## config.mk

```make
export PLATFORM = asap7
export DESIGN_NAME = board_writer_flat
export DESIGN_NICKNAME = d
export VERILOG_FILES = /design/src/rtl/board_writer_pkg.sv /design/src/rtl/board_writer_if.sv /design/src/rtl/board_row_shift.sv /design/src/rtl/board_writer.sv /design/src/flat_wrapper.sv
export SDC_FILE = /design/constraint.sdc
export NUM_CORES = 1
export LEC_CHECK = 0
export ABC_AREA = 1
export BUFFER_PORTS_ARGS = -buffer_cell BUFx3_ASAP7_75t_R
export CAP_MARGIN = 20
export CORE_MARGIN = 1
export CORE_UTILIZATION = 60
export CORNER = TC
export CTS_CLUSTER_DIAMETER = 40
export DETAILED_ROUTE_END_ITERATION = 7
export PLACE_DENSITY = 0.9
export SLEW_MARGIN = 20
export SYNTH_ARGS = -nofsm -noshare
export SYNTH_HDL_FRONTEND = slang
export SYNTH_SLANG_ARGS = --single-unit
```

## constraint.sdc

```tcl
# times in ps, capacitances in fF
create_clock -name CLK -period 415 [get_ports CLK]
set_input_delay 0 -clock CLK [delete_from_list [all_inputs] [get_ports CLK]]
set_output_delay 0 -clock CLK [all_outputs]
set_load 1 [all_outputs]
```

## src/rtl/board_writer_pkg.sv

```systemverilog
// Shared types and constants for the playfield writer: geometry, score limits,
// FSM state encoding and the cell-index helper.
package board_writer_pkg;

  localparam int unsigned BoardCols = 8;
  localparam int unsigned BoardRows = 16;
  localparam int unsigned ScoreW    = 10;
  localparam int unsigned MapW      = BoardCols * BoardRows;

  localparam logic [ScoreW-1:0] ScoreMax = 10'd99;

  typedef enum logic [2:0] {
    StIdle  = 3'd0,
    StMerge = 3'd1,
    StScan  = 3'd2,
    StShift = 3'd3,
    StDone  = 3'd4
  } state_e;

  // Bit position of cell (x, y) in the map: y*8 + x.
  function automatic logic [6:0] idx(input logic [2:0] x, input logic [3:0] y);
    return {y, x};
  endfunction

endpackage

```

## src/rtl/board_writer_if.sv

```systemverilog
// Lock request, piece coordinates and playfield/score outputs of board_writer.
interface board_writer_if;

  logic                                 lock_req;
  logic [2:0]                           b1_x, b2_x, b3_x, b4_x;
  logic [3:0]                           b1_y, b2_y, b3_y, b4_y;
  logic [board_writer_pkg::MapW-1:0]    map;
  logic                                 busy;
  logic                                 done;
  logic [board_writer_pkg::ScoreW-1:0]  row;
  logic                                 game_over;

  modport master (
    output lock_req, b1_x, b2_x, b3_x, b4_x, b1_y, b2_y, b3_y, b4_y,
    input  map, busy, done, row, game_over
  );

  modport slave (
    input  lock_req, b1_x, b2_x, b3_x, b4_x, b1_y, b2_y, b3_y, b4_y,
    output map, busy, done, row, game_over
  );

endinterface

```

## src/rtl/board_row_shift.sv

```systemverilog
// Combinational removal of row r: rows r..1 take rows r-1..0, row 0 becomes empty.
module board_row_shift
  import board_writer_pkg::*;
(
  input  logic [MapW-1:0] cur,
  input  logic [3:0]      r,
  output logic [MapW-1:0] shifted
);

  always_comb begin
    shifted = '0;
    for (int j = 1; j < int'(BoardRows); j++) begin
      if (j > int'(r)) begin
        shifted[j*8 +: 8] = cur[j*8 +: 8];
      end else begin
        shifted[j*8 +: 8] = cur[(j-1)*8 +: 8];
      end
    end
  end

endmodule

```

## src/rtl/board_writer.sv

```systemverilog
// Single writer of the 8x16 playfield: merges locked pieces, clears full rows, counts lines.
// Optional sticky game-over detection is enabled by defining BOARD_GAMEOVER_EN.
module board_writer
  import board_writer_pkg::*;
(
  input  logic          CLK,
  input  logic          reset,
  board_writer_if.slave bus
);

  state_e            state_q;
  logic [MapW-1:0]   map_q;
  logic [3:0]        r_q;
  logic [6:0]        cell_q [4];
  logic [ScoreW-1:0] row_q;
  logic              busy_q;
  logic              done_q;
  logic              game_over_q;

  logic [MapW-1:0]   piece;
  logic [MapW-1:0]   shifted;
  logic              row_full;
  logic              accept;

  always_comb begin
    piece = '0;
    for (int i = 0; i < 4; i++) begin
      piece[cell_q[i]] = 1'b1;
    end
  end

  assign row_full = (map_q[{r_q, 3'b000} +: 8] == 8'hFF);

`ifdef BOARD_GAMEOVER_EN
  assign accept = bus.lock_req && !game_over_q;
`else
  assign accept = bus.lock_req;
`endif

  board_row_shift u_row_shift (
    .cur     (map_q),
    .r       (r_q),
    .shifted (shifted)
  );

  always_ff @(posedge CLK) begin
    if (!reset) begin
      state_q     <= StIdle;
      map_q       <= '0;
      r_q         <= '0;
      row_q       <= '0;
      busy_q      <= 1'b0;
      done_q      <= 1'b0;
      game_over_q <= 1'b0;
      for (int i = 0; i < 4; i++) begin
        cell_q[i] <= '0;
      end
    end else begin
      done_q <= 1'b0;
      unique case (state_q)
        StIdle: begin
          if (accept) begin
            cell_q[0] <= idx(bus.b1_x, bus.b1_y);
            cell_q[1] <= idx(bus.b2_x, bus.b2_y);
            cell_q[2] <= idx(bus.b3_x, bus.b3_y);
            cell_q[3] <= idx(bus.b4_x, bus.b4_y);
            busy_q    <= 1'b1;
            state_q   <= StMerge;
          end
        end
        StMerge: begin
          map_q   <= map_q | piece;
          r_q     <= 4'd15;
          state_q <= StScan;
`ifdef BOARD_GAMEOVER_EN
          if (|(map_q & piece)) begin
            game_over_q <= 1'b1;
          end
`endif
        end
        StScan: begin
          if (row_full) begin
            state_q <= StShift;
          end else if (r_q == 4'd0) begin
            busy_q  <= 1'b0;
            state_q <= StDone;
          end else begin
            r_q <= r_q - 4'd1;
          end
        end
        StShift: begin
          // r stays put so the row that just moved down gets re-checked.
          map_q   <= shifted;
          state_q <= StScan;
          if (row_q < ScoreMax) begin
            row_q <= row_q + ScoreW'(1);
          end
        end
        StDone: begin
          done_q  <= 1'b1;
          state_q <= StIdle;
`ifdef BOARD_GAMEOVER_EN
          if (|map_q[7:0]) begin
            game_over_q <= 1'b1;
          end
`endif
        end
        default: state_q <= StIdle;
      endcase
    end
  end

  assign bus.map       = map_q;
  assign bus.busy      = busy_q;
  assign bus.done      = done_q;
  assign bus.row       = row_q;
  assign bus.game_over = game_over_q;

endmodule

```

## src/flat_wrapper.sv

```systemverilog
// flat-port wrapper written by rule: the top's interface ports become plain ports
module board_writer_flat import board_writer_pkg::*;
  (CLK, reset, bus_lock_req, bus_b1_x, bus_b2_x, bus_b3_x, bus_b4_x, bus_b1_y, bus_b2_y, bus_b3_y, bus_b4_y, bus_map, bus_busy, bus_done, bus_row, bus_game_over);
  board_writer_if bus_i ();
  input  logic CLK;
  input  logic reset;
  input wire logic [$bits(bus_i.lock_req)-1:0] bus_lock_req;
  input wire logic [$bits(bus_i.b1_x)-1:0] bus_b1_x;
  input wire logic [$bits(bus_i.b2_x)-1:0] bus_b2_x;
  input wire logic [$bits(bus_i.b3_x)-1:0] bus_b3_x;
  input wire logic [$bits(bus_i.b4_x)-1:0] bus_b4_x;
  input wire logic [$bits(bus_i.b1_y)-1:0] bus_b1_y;
  input wire logic [$bits(bus_i.b2_y)-1:0] bus_b2_y;
  input wire logic [$bits(bus_i.b3_y)-1:0] bus_b3_y;
  input wire logic [$bits(bus_i.b4_y)-1:0] bus_b4_y;
  output wire logic [$bits(bus_i.map)-1:0] bus_map;
  output wire logic [$bits(bus_i.busy)-1:0] bus_busy;
  output wire logic [$bits(bus_i.done)-1:0] bus_done;
  output wire logic [$bits(bus_i.row)-1:0] bus_row;
  output wire logic [$bits(bus_i.game_over)-1:0] bus_game_over;
  assign bus_i.lock_req = bus_lock_req;
  assign bus_i.b1_x = bus_b1_x;
  assign bus_i.b2_x = bus_b2_x;
  assign bus_i.b3_x = bus_b3_x;
  assign bus_i.b4_x = bus_b4_x;
  assign bus_i.b1_y = bus_b1_y;
  assign bus_i.b2_y = bus_b2_y;
  assign bus_i.b3_y = bus_b3_y;
  assign bus_i.b4_y = bus_b4_y;
  assign bus_map = bus_i.map;
  assign bus_busy = bus_i.busy;
  assign bus_done = bus_i.done;
  assign bus_row = bus_i.row;
  assign bus_game_over = bus_i.game_over;
  board_writer u_core (.CLK(CLK), .reset(reset), .bus(bus_i));
endmodule
```

==> out/metrics.yaml, run 1 <==
cells_and_area:
  num-fill-cells: 1584
  layout.nets: 2003
  n_antenna_cell: 0
  drive_above_1_share: 0.303
  seq_area_um2: 51.0
  multiInputGateArea_um2: 125
  area_delta_synth_final_pct: 14.7
  final_util: 0.701
timing:
  worst_pin_slew_ps: 221
  relSlewSlack: 0.309
  drv_slew: 0
  fin_ws_ps: 28.4
  skew_ps: 7.62
  setup_tns_ps: 0
  hold_viol_final: 0
  final.period_utilization: 0.932
  max_freq_mhz: 2590
  finalSetupViolations: 0
  rsz0062_at_grt: "false"
  finalCriticalPeriod_ps: 387
clock_tree:
  cts_tree: "done"
  cts_made_buffers: 17
  cts_buffer_depth: 2
  h-tree-depth: 4
  cts_resized: 0
  clockRootBuffer: "BUFx4"
  cts_setup_buffers: 0
  clock_sinks: 175
  insertion_delay_ps: 90
  clkTransAtPathRegs_ps: 18
worst_hold_path:
  hold_end: "u_core.state_q[1]$_SDFFE_PN0P_"
  whs_path_depth: 5
  worstHoldPathType: "input pin to flop"
  hp-start: "reset"
logic_synthesis:
  ys_types: 39
  syn_area_um2: 196
  synthCells: 1732
  yosysSeqAreaShare: 0.260
  synthArstFlopShare: 0
  synth.area.top_cells: "DFFHQNx1 26%, NAND2x1 12%, OA21x2 5.7%"
  yosysMostFrequentCell: "NAND2x1"
  yosys-top-cells-count: "260 x NAND2x1, 201 x INVx1, 175 x DFFHQNx1"
  synth.top_cell.area_share: 0.260
  synth_warnings: 1
  synth_flop_cell: "DFFHQNx1"
  ys_ff_latch: 175
  avgSynthCellArea_um2: 0.113
  synth_top_cell_by_area: "DFFHQNx1"
  syn_nets: 1763
drt:
  drt_wl_total_um: 6220
  drt_iter0_markers: 543
  ant_nets: 0
  vias_per_cell: 8.82
  wl_m2_um: 1650
  firstDrtPassIters: 4
  wl_m3_um: 2790
  route.detailed.drc: 0
  highest_layer: "M7"
  wire_per_inst_um: 2.94
  vias: 18700
  dr_wl_m4_um: 1360
worst_setup_path:
  crit_arrival_ps: 460
  required_ps: 488
  r2r-start: "u_core.state_q[2]$_SDFFE_PN0P_"
  r2r_setup_slack_ps: 28
  start_kind: "flop"
  reg2reg_to: "u_core.bus.map[93]$_SDFFE_PN0P_"
  r2r_cells: 11
  crit_path_top_delay_cell: "DFFHQNx1"
  crit_path_max_fanout: 12
  worstSetupPathType: "flop to flop"
  slowest_delay_ps: 67
  cp_cell_sequence: "INVx2, NOR2x2, NAND2x2, NOR2x2, NAND2x2, AND2x4, INVx3, AO21x2, INVx2, OR3x1, AND3x1"
  cp-end-kind: "flop"
grt:
  grt_pass1_vias: 16200
  overflow: 0
  grt_use_total: 0.181
  grt_max_degree: 86
  grt_pass1_wl_um: 9150
power:
  p_leak_nw: 229
  p_seq_frac: 0.312
  ir_drop_mv: 4.03
  swShare: 0.435
  power_frac_comb: 0.453
  p_per_area_mw_per_mm2: 9370
  p_int_mw: 1.19
  p_sw_mw: 0.919
  clkPwrFrac: 0.235
placed_design:
  place_congestion: 0.692
  pre_cts_slack_ps: 37.3
  io_buffers: 170
  hpwlAfterDp_um: 4580
die:
  fp.coreArea_um2: 321
  die_h_um: 20.1
  ios: 172
  fp.dieArea_um2: 404
  dieWidth_um: 20.1
  row_count: 66
  initial_core_util: 0.611
outcome:
  status: "finished, final reports clean"
job:
  max-cap-violations: 0
==> logic make-up (layout without fill, tap and decap cells) <==
logic type / after synthesis / count (layout) / share of synthesized area
xor+xnor: 2 / 2 / 0.00163
flops: 175 / 175 / 0.260
other cells: 1 / 1 / 0.000223
simple gates: 679 / 679 / 0.316
buf+inv: 345 / 596 / 0.101
compound gates: 530 / 530 / 0.321
==> layer usage <==
metal	up-vias	track usage
M1	6464	-
M2	9185	0.388
M3	2455	0.352
M4	526	0.0873
M5	24	0.0611
M6	2	0
M7	-	0
==> per-stage QoR <==
| step | cells | hold slack [ps] | cell area [um^2] | power, mW |
|---|---|---|---|---|
| 2_1_floorplan | 1732 | 7.09 | 196 | 1.43 |
| 3_3_place_gp | 1940 | 22.7 | 208 | 1.55 |
| 3_5_place_dp | 1940 | 22.6 | 208 | 1.57 |
| 4_1_cts | 2115 | 1.34 | 225 | 2.08 |
| 5_1_grt | 2115 | 1.50 | 225 | 2.14 |
| 6_report | 2115 | 5.14 | 225 | 2.11 |
==> registers in the layout, indices dropped and copies added (netlist names) <==
register	cells
u_core.bus.done	1
u_core.bus.busy	1
u_core.bus.row	10
u_core.bus.map	128
u_core.r_q	4
u_core.cell_q	28
u_core.state_q	3
==> power groups by stage <==
| stage | registers, mW | clock network [mW] | logic (mW) |
|---|---|---|---|
| after global placement | 0.673 | 0 | 0.878 |
| after detailed placement | 0.675 | 0 | 0.890 |
| final | 0.659 | 0.496 | 0.956 |
| after floorplan | 0.656 | 0 | 0.772 |
| after global routing | 0.661 | 0.506 | 0.973 |
| after CTS | 0.657 | 0.490 | 0.928 |
==> cells in the final DEF, fill, tap and decap left out, types with 17 or more instances in the layout <==
master / Yosys / final
INVx1: 201 / 200
AO21x1: 100 / 100
BUFx2: 119 / 147
NAND2x1: 260 / 260
AOI211x1: 42 / 42
OA211x2: 19 / 19
OAI21x1: 80 / 80
OR3x1: 41 / 41
DFFHQNx1: 175 / 175
AO221x1: 25 / 25
AO22x1: 54 / 54
AOI21x1: 32 / 32
AND5x1: 34 / 34
BUFx10: 0 / 17
AND3x1: 116 / 116
AND2x2: 62 / 62
BUFx3: 4 / 203
AND4x1: 31 / 31
OA21x2: 110 / 110
AO32x1: 22 / 22
NOR2x1: 114 / 114
AOI22x1: 31 / 31
==> critical path, delay by kind of cell, from the launching register on <==
family                 cells  cell delay (ps)
and+or+nand+nor            7              190
buffers and inverters      3               62
DFF                        1               67
AOI/OAI and AO/OA          1               47
==> worst max-delay path by stage <==
stage / from / to / slack, ps / cells after the start
after CTS: u_core.state_q[2]$_SDFFE_PN0P_ / u_core.bus.map[93]$_SDFFE_PN0P_ / 38 / 11
after global placement: u_core.state_q[2]$_SDFFE_PN0P_ / u_core.bus.map[93]$_SDFFE_PN0P_ / 47 / 11
after detailed placement: u_core.state_q[2]$_SDFFE_PN0P_ / u_core.bus.map[93]$_SDFFE_PN0P_ / 37 / 11
after global routing: u_core.state_q[2]$_SDFFE_PN0P_ / u_core.bus.map[91]$_SDFFE_PN0P_ / 23 / 11
after floorplan: u_core.state_q[2]$_SDFFE_PN0P_ / u_core.bus.map[94]$_SDFFE_PN0P_ / 103 / 11
final: u_core.state_q[2]$_SDFFE_PN0P_ / u_core.bus.map[93]$_SDFFE_PN0P_ / 28 / 11
==> cell type report <==
cell class                 count  area share
clock buffer                  24      0.0243
sequential                   175       0.227
clock inverter                 6     0.00382
tap                          132      0.0171
tie                            1    0.000194
inverter                     214      0.0429
multi-input combinational   1211       0.557
timing repair buffer         352       0.128
==> timing repair <==
item / in CTS / in global routing
hold buffers: 145 / 0
endpoints found under the hold margin: 42 / 0
setup endpoints to repair: 0 / 0
No activity file was read; power rests on OpenSTA's default activity.
==> run 2: changes to the inputs <==
- HOLD_SLACK_MARGIN: not set -> 12.0
==> out/metrics.yaml, run 2 (same netlist as run 1, synthesis figures left out) <==
die:
  ios: 172  # unchanged
  die_h_um: 20.1  # unchanged
  fp.coreArea_um2: 321  # unchanged
  dieWidth_um: 20.1  # unchanged
  initial_core_util: 0.611  # unchanged
  fp.dieArea_um2: 404  # unchanged
  row_count: 66  # unchanged
timing:
  final.period_utilization: 0.937  # +0.00525
  skew_ps: 6.87  # -0.751 ps
  holdWs_ps: 14.4  # +9.29 ps
  finalSetupViolations: 0  # unchanged
  rsz0062_at_grt: "false"
  setup_tns_ps: 0  # unchanged
  hold_viol_final: 0  # unchanged
  relSlewSlack: 0.292  # -0.0166
  max_freq_mhz: 2570  # -0.56%
  finalCriticalPeriod_ps: 389  # +2.18 ps
  worst_pin_slew_ps: 226  # +5.30 ps
  drv_slew: 0  # unchanged
placed_design:
  io_buffers: 170  # unchanged
  place_congestion: 0.692  # unchanged
  hpwlAfterDp_um: 4580  # unchanged
  dp_cells: 1940  # unchanged
cells_and_area:
  num-fill-cells: 1583  # -0.063%
  layout_common_cells: "260 x NAND2x1, 203 x BUFx3, 200 x INVx1, 175 x DFFHQNx1, 171 x BUFx2"
  n_antenna_cell: 0  # unchanged
  drive_above_1_share: 0.311  # +0.00834
  largest_reg_flops: 128  # unchanged
  seq_area_um2: 51.0  # unchanged
  multiInputGateArea_um2: 125  # unchanged
  layout.cells.most_common: "NAND2x1"
  stdcell_count: 2139  # +1.1%
  area_delta_synth_final_pct: 15.6
  layout.nets: 2027  # +1.2%
worst_setup_path:
  crit_path_max_fanout: 12  # unchanged
  crit_buf_inv: 3  # unchanged
  start_kind: "flop"
  worstSetupPathType: "flop to flop"
  r2r_cells: 11  # unchanged
  r2r-start: "u_core.state_q[2]$_SDFFE_PN0P_"
  worstSetupPathDepth: 11  # unchanged
  cp_cell_sequence: "INVx2, NOR2x2, NAND2x2, NOR2x2, NAND2x2, AND2x4, INVx3, AO21x2, INVx2, OR3x1, AND3x1"
  required_ps: 488  # about the same
  crit_arrival_ps: 461  # about the same
  slowest_delay_ps: 67  # about the same
  cp_top_family: "simple AND/OR/NAND/NOR gates"
  crit_path_top_delay_cell: "DFFHQNx1"
  cp-end-kind: "flop"
  crit_start: "u_core.state_q[2]$_SDFFE_PN0P_"
clock_tree:
  h-tree-depth: 4  # unchanged
  hold_buffers: 163  # +12%
  clkTransAtPathRegs_ps: 19  # about the same
  cts_made_buffers: 17  # unchanged
  cts_buffer_depth: 2  # unchanged
  cts_resized: 0  # unchanged
  cts_setup_buffers: 0  # unchanged
  cts_tree: "done"
  insertion_delay_ps: 90  # about the same
  clock_sinks: 175  # unchanged
  clockRootBuffer: "BUFx4"
drt:
  drt_iter0_markers: 601  # +11%
  ant_nets: 0  # unchanged
  vias_per_cell: 8.75  # -0.79%
  wire_per_inst_um: 2.93  # -0.50%
  route.detailed.drc: 0  # unchanged
  vias: 18700  # +0.33%
  firstDrtPassIters: 4  # unchanged
  drt_wl_total_um: 6260  # +0.63%
power:
  p_seq_frac: 0.311  # about the same
  swShare: 0.436  # about the same
  ir_drop_mv: 4.02  # -0.16%
  p_int_mw: 1.19  # +0.24%
  power_frac_comb: 0.454  # about the same
  p_per_area_mw_per_mm2: 9330  # -0.51%
  clkPwrFrac: 0.235  # about the same
  p_leak_nw: 230  # +0.72%
  p_sw_mw: 0.922  # +0.30%
grt:
  grt_pass1_vias: 16300  # +0.36%
  grt_max_degree: 86  # unchanged
  grt_use_total: 0.182  # +0.000628
  overflow: 0  # unchanged
  grt_pass1_wl_um: 9180  # +0.37%
worst_hold_path:
  whs_path_depth: 7  # +2
  hp-start: "bus_b2_x[2]"
  worstHoldPathType: "input pin to flop"
job:
  max-cap-violations: 0  # unchanged
outcome:
  status: "finished, final reports clean"
-- run 2: through the flow --
step / utilization / total power [mW] / worst slack (ps) / cell area, um^2
6_report: 0.706 / 2.12 / 26.2 / 227
5_1_grt: 0.706 / 2.14 / 23.4 / 227
4_1_cts: 0.705 / 2.08 / 37.8 / 227
3_5_place_dp: 0.648 / 1.57 / 37.3 / 208
3_3_place_gp: 0.648 / 1.55 / 47.0 / 208
2_1_floorplan: - / 1.43 / 103 / 196
-- run 2: power by group through the flow --
stage | registers (mW) | logic [mW] | clock network, mW
after floorplan | 0.656 | 0.772 | 0
after global placement | 0.673 | 0.878 | 0
after detailed placement | 0.675 | 0.890 | 0
after CTS | 0.657 | 0.931 | 0.490
after global routing | 0.661 | 0.977 | 0.506
final | 0.659 | 0.961 | 0.497
-- run 2: worst paths after layout --
check             slack (ps)                           endpoint
setup / recovery          26    u_core.bus.map[93]$_SDFFE_PN0P_
hold / removal            14  u_core.cell_q[1][2]$_SDFFCE_PN0P_
setup reg to reg          26    u_core.bus.map[93]$_SDFFE_PN0P_
hold reg to reg           56     u_core.bus.row[8]$_SDFFE_PN0P_
-- run 2: layout make-up --
type,count,area share
Multi-Input combinational cell,1211,0.552
Clock inverter,6,0.00379
Clock buffer,24,0.0241
Sequential cell,175,0.225
Tap cell,132,0.0170
Timing Repair Buffer,376,0.135
Inverter,214,0.0426
Tie cell,1,0.000193
-- run 2: worst reg2reg max path: stages, from the launching register on --
cell	delay [ps]
DFFHQNx1	67
INVx2	21
NOR2x2	22
NAND2x2	38
NOR2x2	24
NAND2x2	27
AND2x4	35
INVx3	13
AO21x2	47
INVx2	32
OR3x1	22
AND3x1	25
-- run 2: layer usage --
layer,wire (um),global-route usage
M2,1680,0.389
M3,2860,0.353
M4,1320,0.0895
M5,365,0.0606
M6,31,0
M7,0,0
==> run 3: changes to the inputs <==
- PLACE_DENSITY: 0.9 -> not set
- PLACE_DENSITY_LB_ADDON: not set -> 0.05
==> out/metrics.yaml, run 3 (same netlist as run 1, synthesis figures left out) <==
placed_design:
  hpwlAfterDp_um: 4730  # +3.3%
  io_buffers: 170  # unchanged
  place_congestion: 0.662  # -4.3%
cells_and_area:
  seq_area_um2: 51.0  # unchanged
  n_antenna_cell: 0  # unchanged
  layout_common_cells: "260 x NAND2x1, 206 x BUFx3, 200 x INVx1, 178 x BUFx2, 175 x DFFHQNx1"
  area_delta_synth_final_pct: 16.4
  multiInputGateArea_um2: 125  # unchanged
  layout.cells.most_common: "NAND2x1"
  drive_above_1_share: 0.316  # +0.00511
  num-fill-cells: 1775  # +12%
  largest_reg_flops: 128  # unchanged
  layout.nets: 2040  # +0.64%
power:
  ir_drop_mv: 3.60  # -10%
  p_int_mw: 1.19  # -0.38%
  power_frac_comb: 0.458  # +0.004
  p_per_area_mw_per_mm2: 9330  # about the same
  clkPwrFrac: 0.233  # -0.002
  p_sw_mw: 0.942  # +2.1%
  swShare: 0.442  # +0.00614
  p_total_mw: 2.13  # +0.72%
  p_seq_frac: 0.309  # -0.002
  p_leak_nw: 232  # +0.67%
grt:
  grt_pass1_wl_um: 9460  # +3.0%
  overflow: 0  # unchanged
  grt_pass1_vias: 16000  # -1.9%
  grt_use_total: 0.191  # +0.00907
  grt_max_degree: 88  # +2.3%
clock_tree:
  clkTransAtPathRegs_ps: 19  # about the same
  cts_made_buffers: 17  # unchanged
  cts_tree: "done"
  cts_buffer_depth: 2  # unchanged
  h-tree-depth: 4  # unchanged
  clock_sinks: 175  # unchanged
  insertion_delay_ps: 91  # +2 ps
  clockRootBuffer: "BUFx4"
  cts_resized: 0  # unchanged
timing:
  relSlewSlack: 0.202  # -0.0903
  skew_ps: 7.49  # +0.615 ps
  rsz0062_at_grt: "false"
  max_freq_mhz: 2490  # -3.0%
  worst_pin_slew_ps: 255  # +28.9 ps
  finalCriticalPeriod_ps: 401  # +12.2 ps
  final.period_utilization: 0.966  # +0.0295
  hold_viol_final: 0  # unchanged
  finalSetupViolations: 0  # unchanged
  holdWs_ps: 21.3  # +6.90 ps
  setup_tns_ps: 0  # unchanged
  drv_slew: 0  # unchanged
outcome:
  status: "finished, final reports clean"
drt:
  firstDrtPassIters: 4  # unchanged
  vias_per_cell: 8.68  # -0.82%
  wire_per_inst_um: 3.06  # +4.4%
  vias: 18700  # -0.13%
  drt_iter0_markers: 490  # -18%
  route.detailed.drc: 0  # unchanged
  ant_nets: 0  # unchanged
  drt_wl_total_um: 6580  # +5.2%
worst_setup_path:
  start_kind: "flop"
  crit_path_max_fanout: 87  # +75
  crit_arrival_ps: 471  # +10 ps
  cp-end-kind: "flop"
  required_ps: 485  # -2 ps
  worstSetupPathType: "flop to flop"
job:
  max-cap-violations: 0  # unchanged
worst_hold_path:
  worstHoldPathType: "input pin to flop"
die:
  fp.coreArea_um2: 321  # unchanged
  dieWidth_um: 20.1  # unchanged
  initial_core_util: 0.611  # unchanged
  die_h_um: 20.1  # unchanged
  ios: 172  # unchanged
  row_count: 66  # unchanged
  fp.dieArea_um2: 404  # unchanged
==> run 3: routing by layer <==
layer  share of wire  vias to the layer above  GRT usage  wire length, um
M7                 0                        -          0                0
M6           0.00046                        2          0                3
M5             0.045                        7     0.0526              297
M4              0.19                      348     0.0950             1260
M3              0.45                     2098      0.358             2940
M2              0.32                     9699      0.432             2080
M1                 -                     6540          -                -
==> run 3: layout make-up <==
class | count | share of cell area
timing repair buffer | 389 | 0.139
multi-input combinational | 1211 | 0.549
tap | 132 | 0.0168
sequential | 175 | 0.223
tie | 1 | 0.000191
clock buffer | 23 | 0.0226
inverter | 214 | 0.0423
clock inverter | 9 | 0.00689
==> run 3: power by group through the flow <==
stage	Sequential (mW)	Clock (mW)	Combinational, mW
floorplan	0.656	0	0.772
global placement	0.674	0	0.896
detailed placement	0.676	0	0.903
CTS	0.656	0.493	0.945
global route	0.661	0.508	0.996
finish	0.659	0.496	0.977
==> run 3: final timing paths <==
check                            startpoint                                 to  slack, ps  cells after the start
min                            bus_lock_req  u_core.cell_q[1][1]$_SDFFCE_PN0P_         21                      6
max reg2reg  u_core.state_q[2]$_SDFFE_PN0P_    u_core.bus.map[97]$_SDFFE_PN0P_         14                      8
max          u_core.state_q[2]$_SDFFE_PN0P_    u_core.bus.map[97]$_SDFFE_PN0P_         14                      8
min reg2reg  u_core.bus.row[9]$_SDFFE_PN0P_     u_core.bus.row[9]$_SDFFE_PN0P_         55                      1
==> run 3: worst max-delay path, cell delays in order (launching register included) <==
cell	delay, ps
DFFHQNx1	68
INVx2	17
NOR2x2	22
NAND2x2	29
BUFx6f	40
NAND2x1	51
AOI221x1	25
AO21x1	35
AOI221x1	18
==> run 3: what timing repair did <==
action | 4_1_cts | 5_1_grt
setup buffers | 0 | 0
hold buffers | 176 | 1
endpoints found under the hold margin | 49 | 8
==> run 3: metrics by stage <==
stage | util | area [um^2] | cells | worst slack, ps
3_3_place_gp | 0.649 | 209 | 1944 | 45.1
5_1_grt | 0.711 | 229 | 2154 | 22.9
2_1_floorplan | - | 196 | 1732 | 103
6_report | 0.711 | 229 | 2154 | 14.0
3_5_place_dp | 0.649 | 209 | 1944 | 38.2
4_1_cts | 0.710 | 228 | 2152 | 37.1
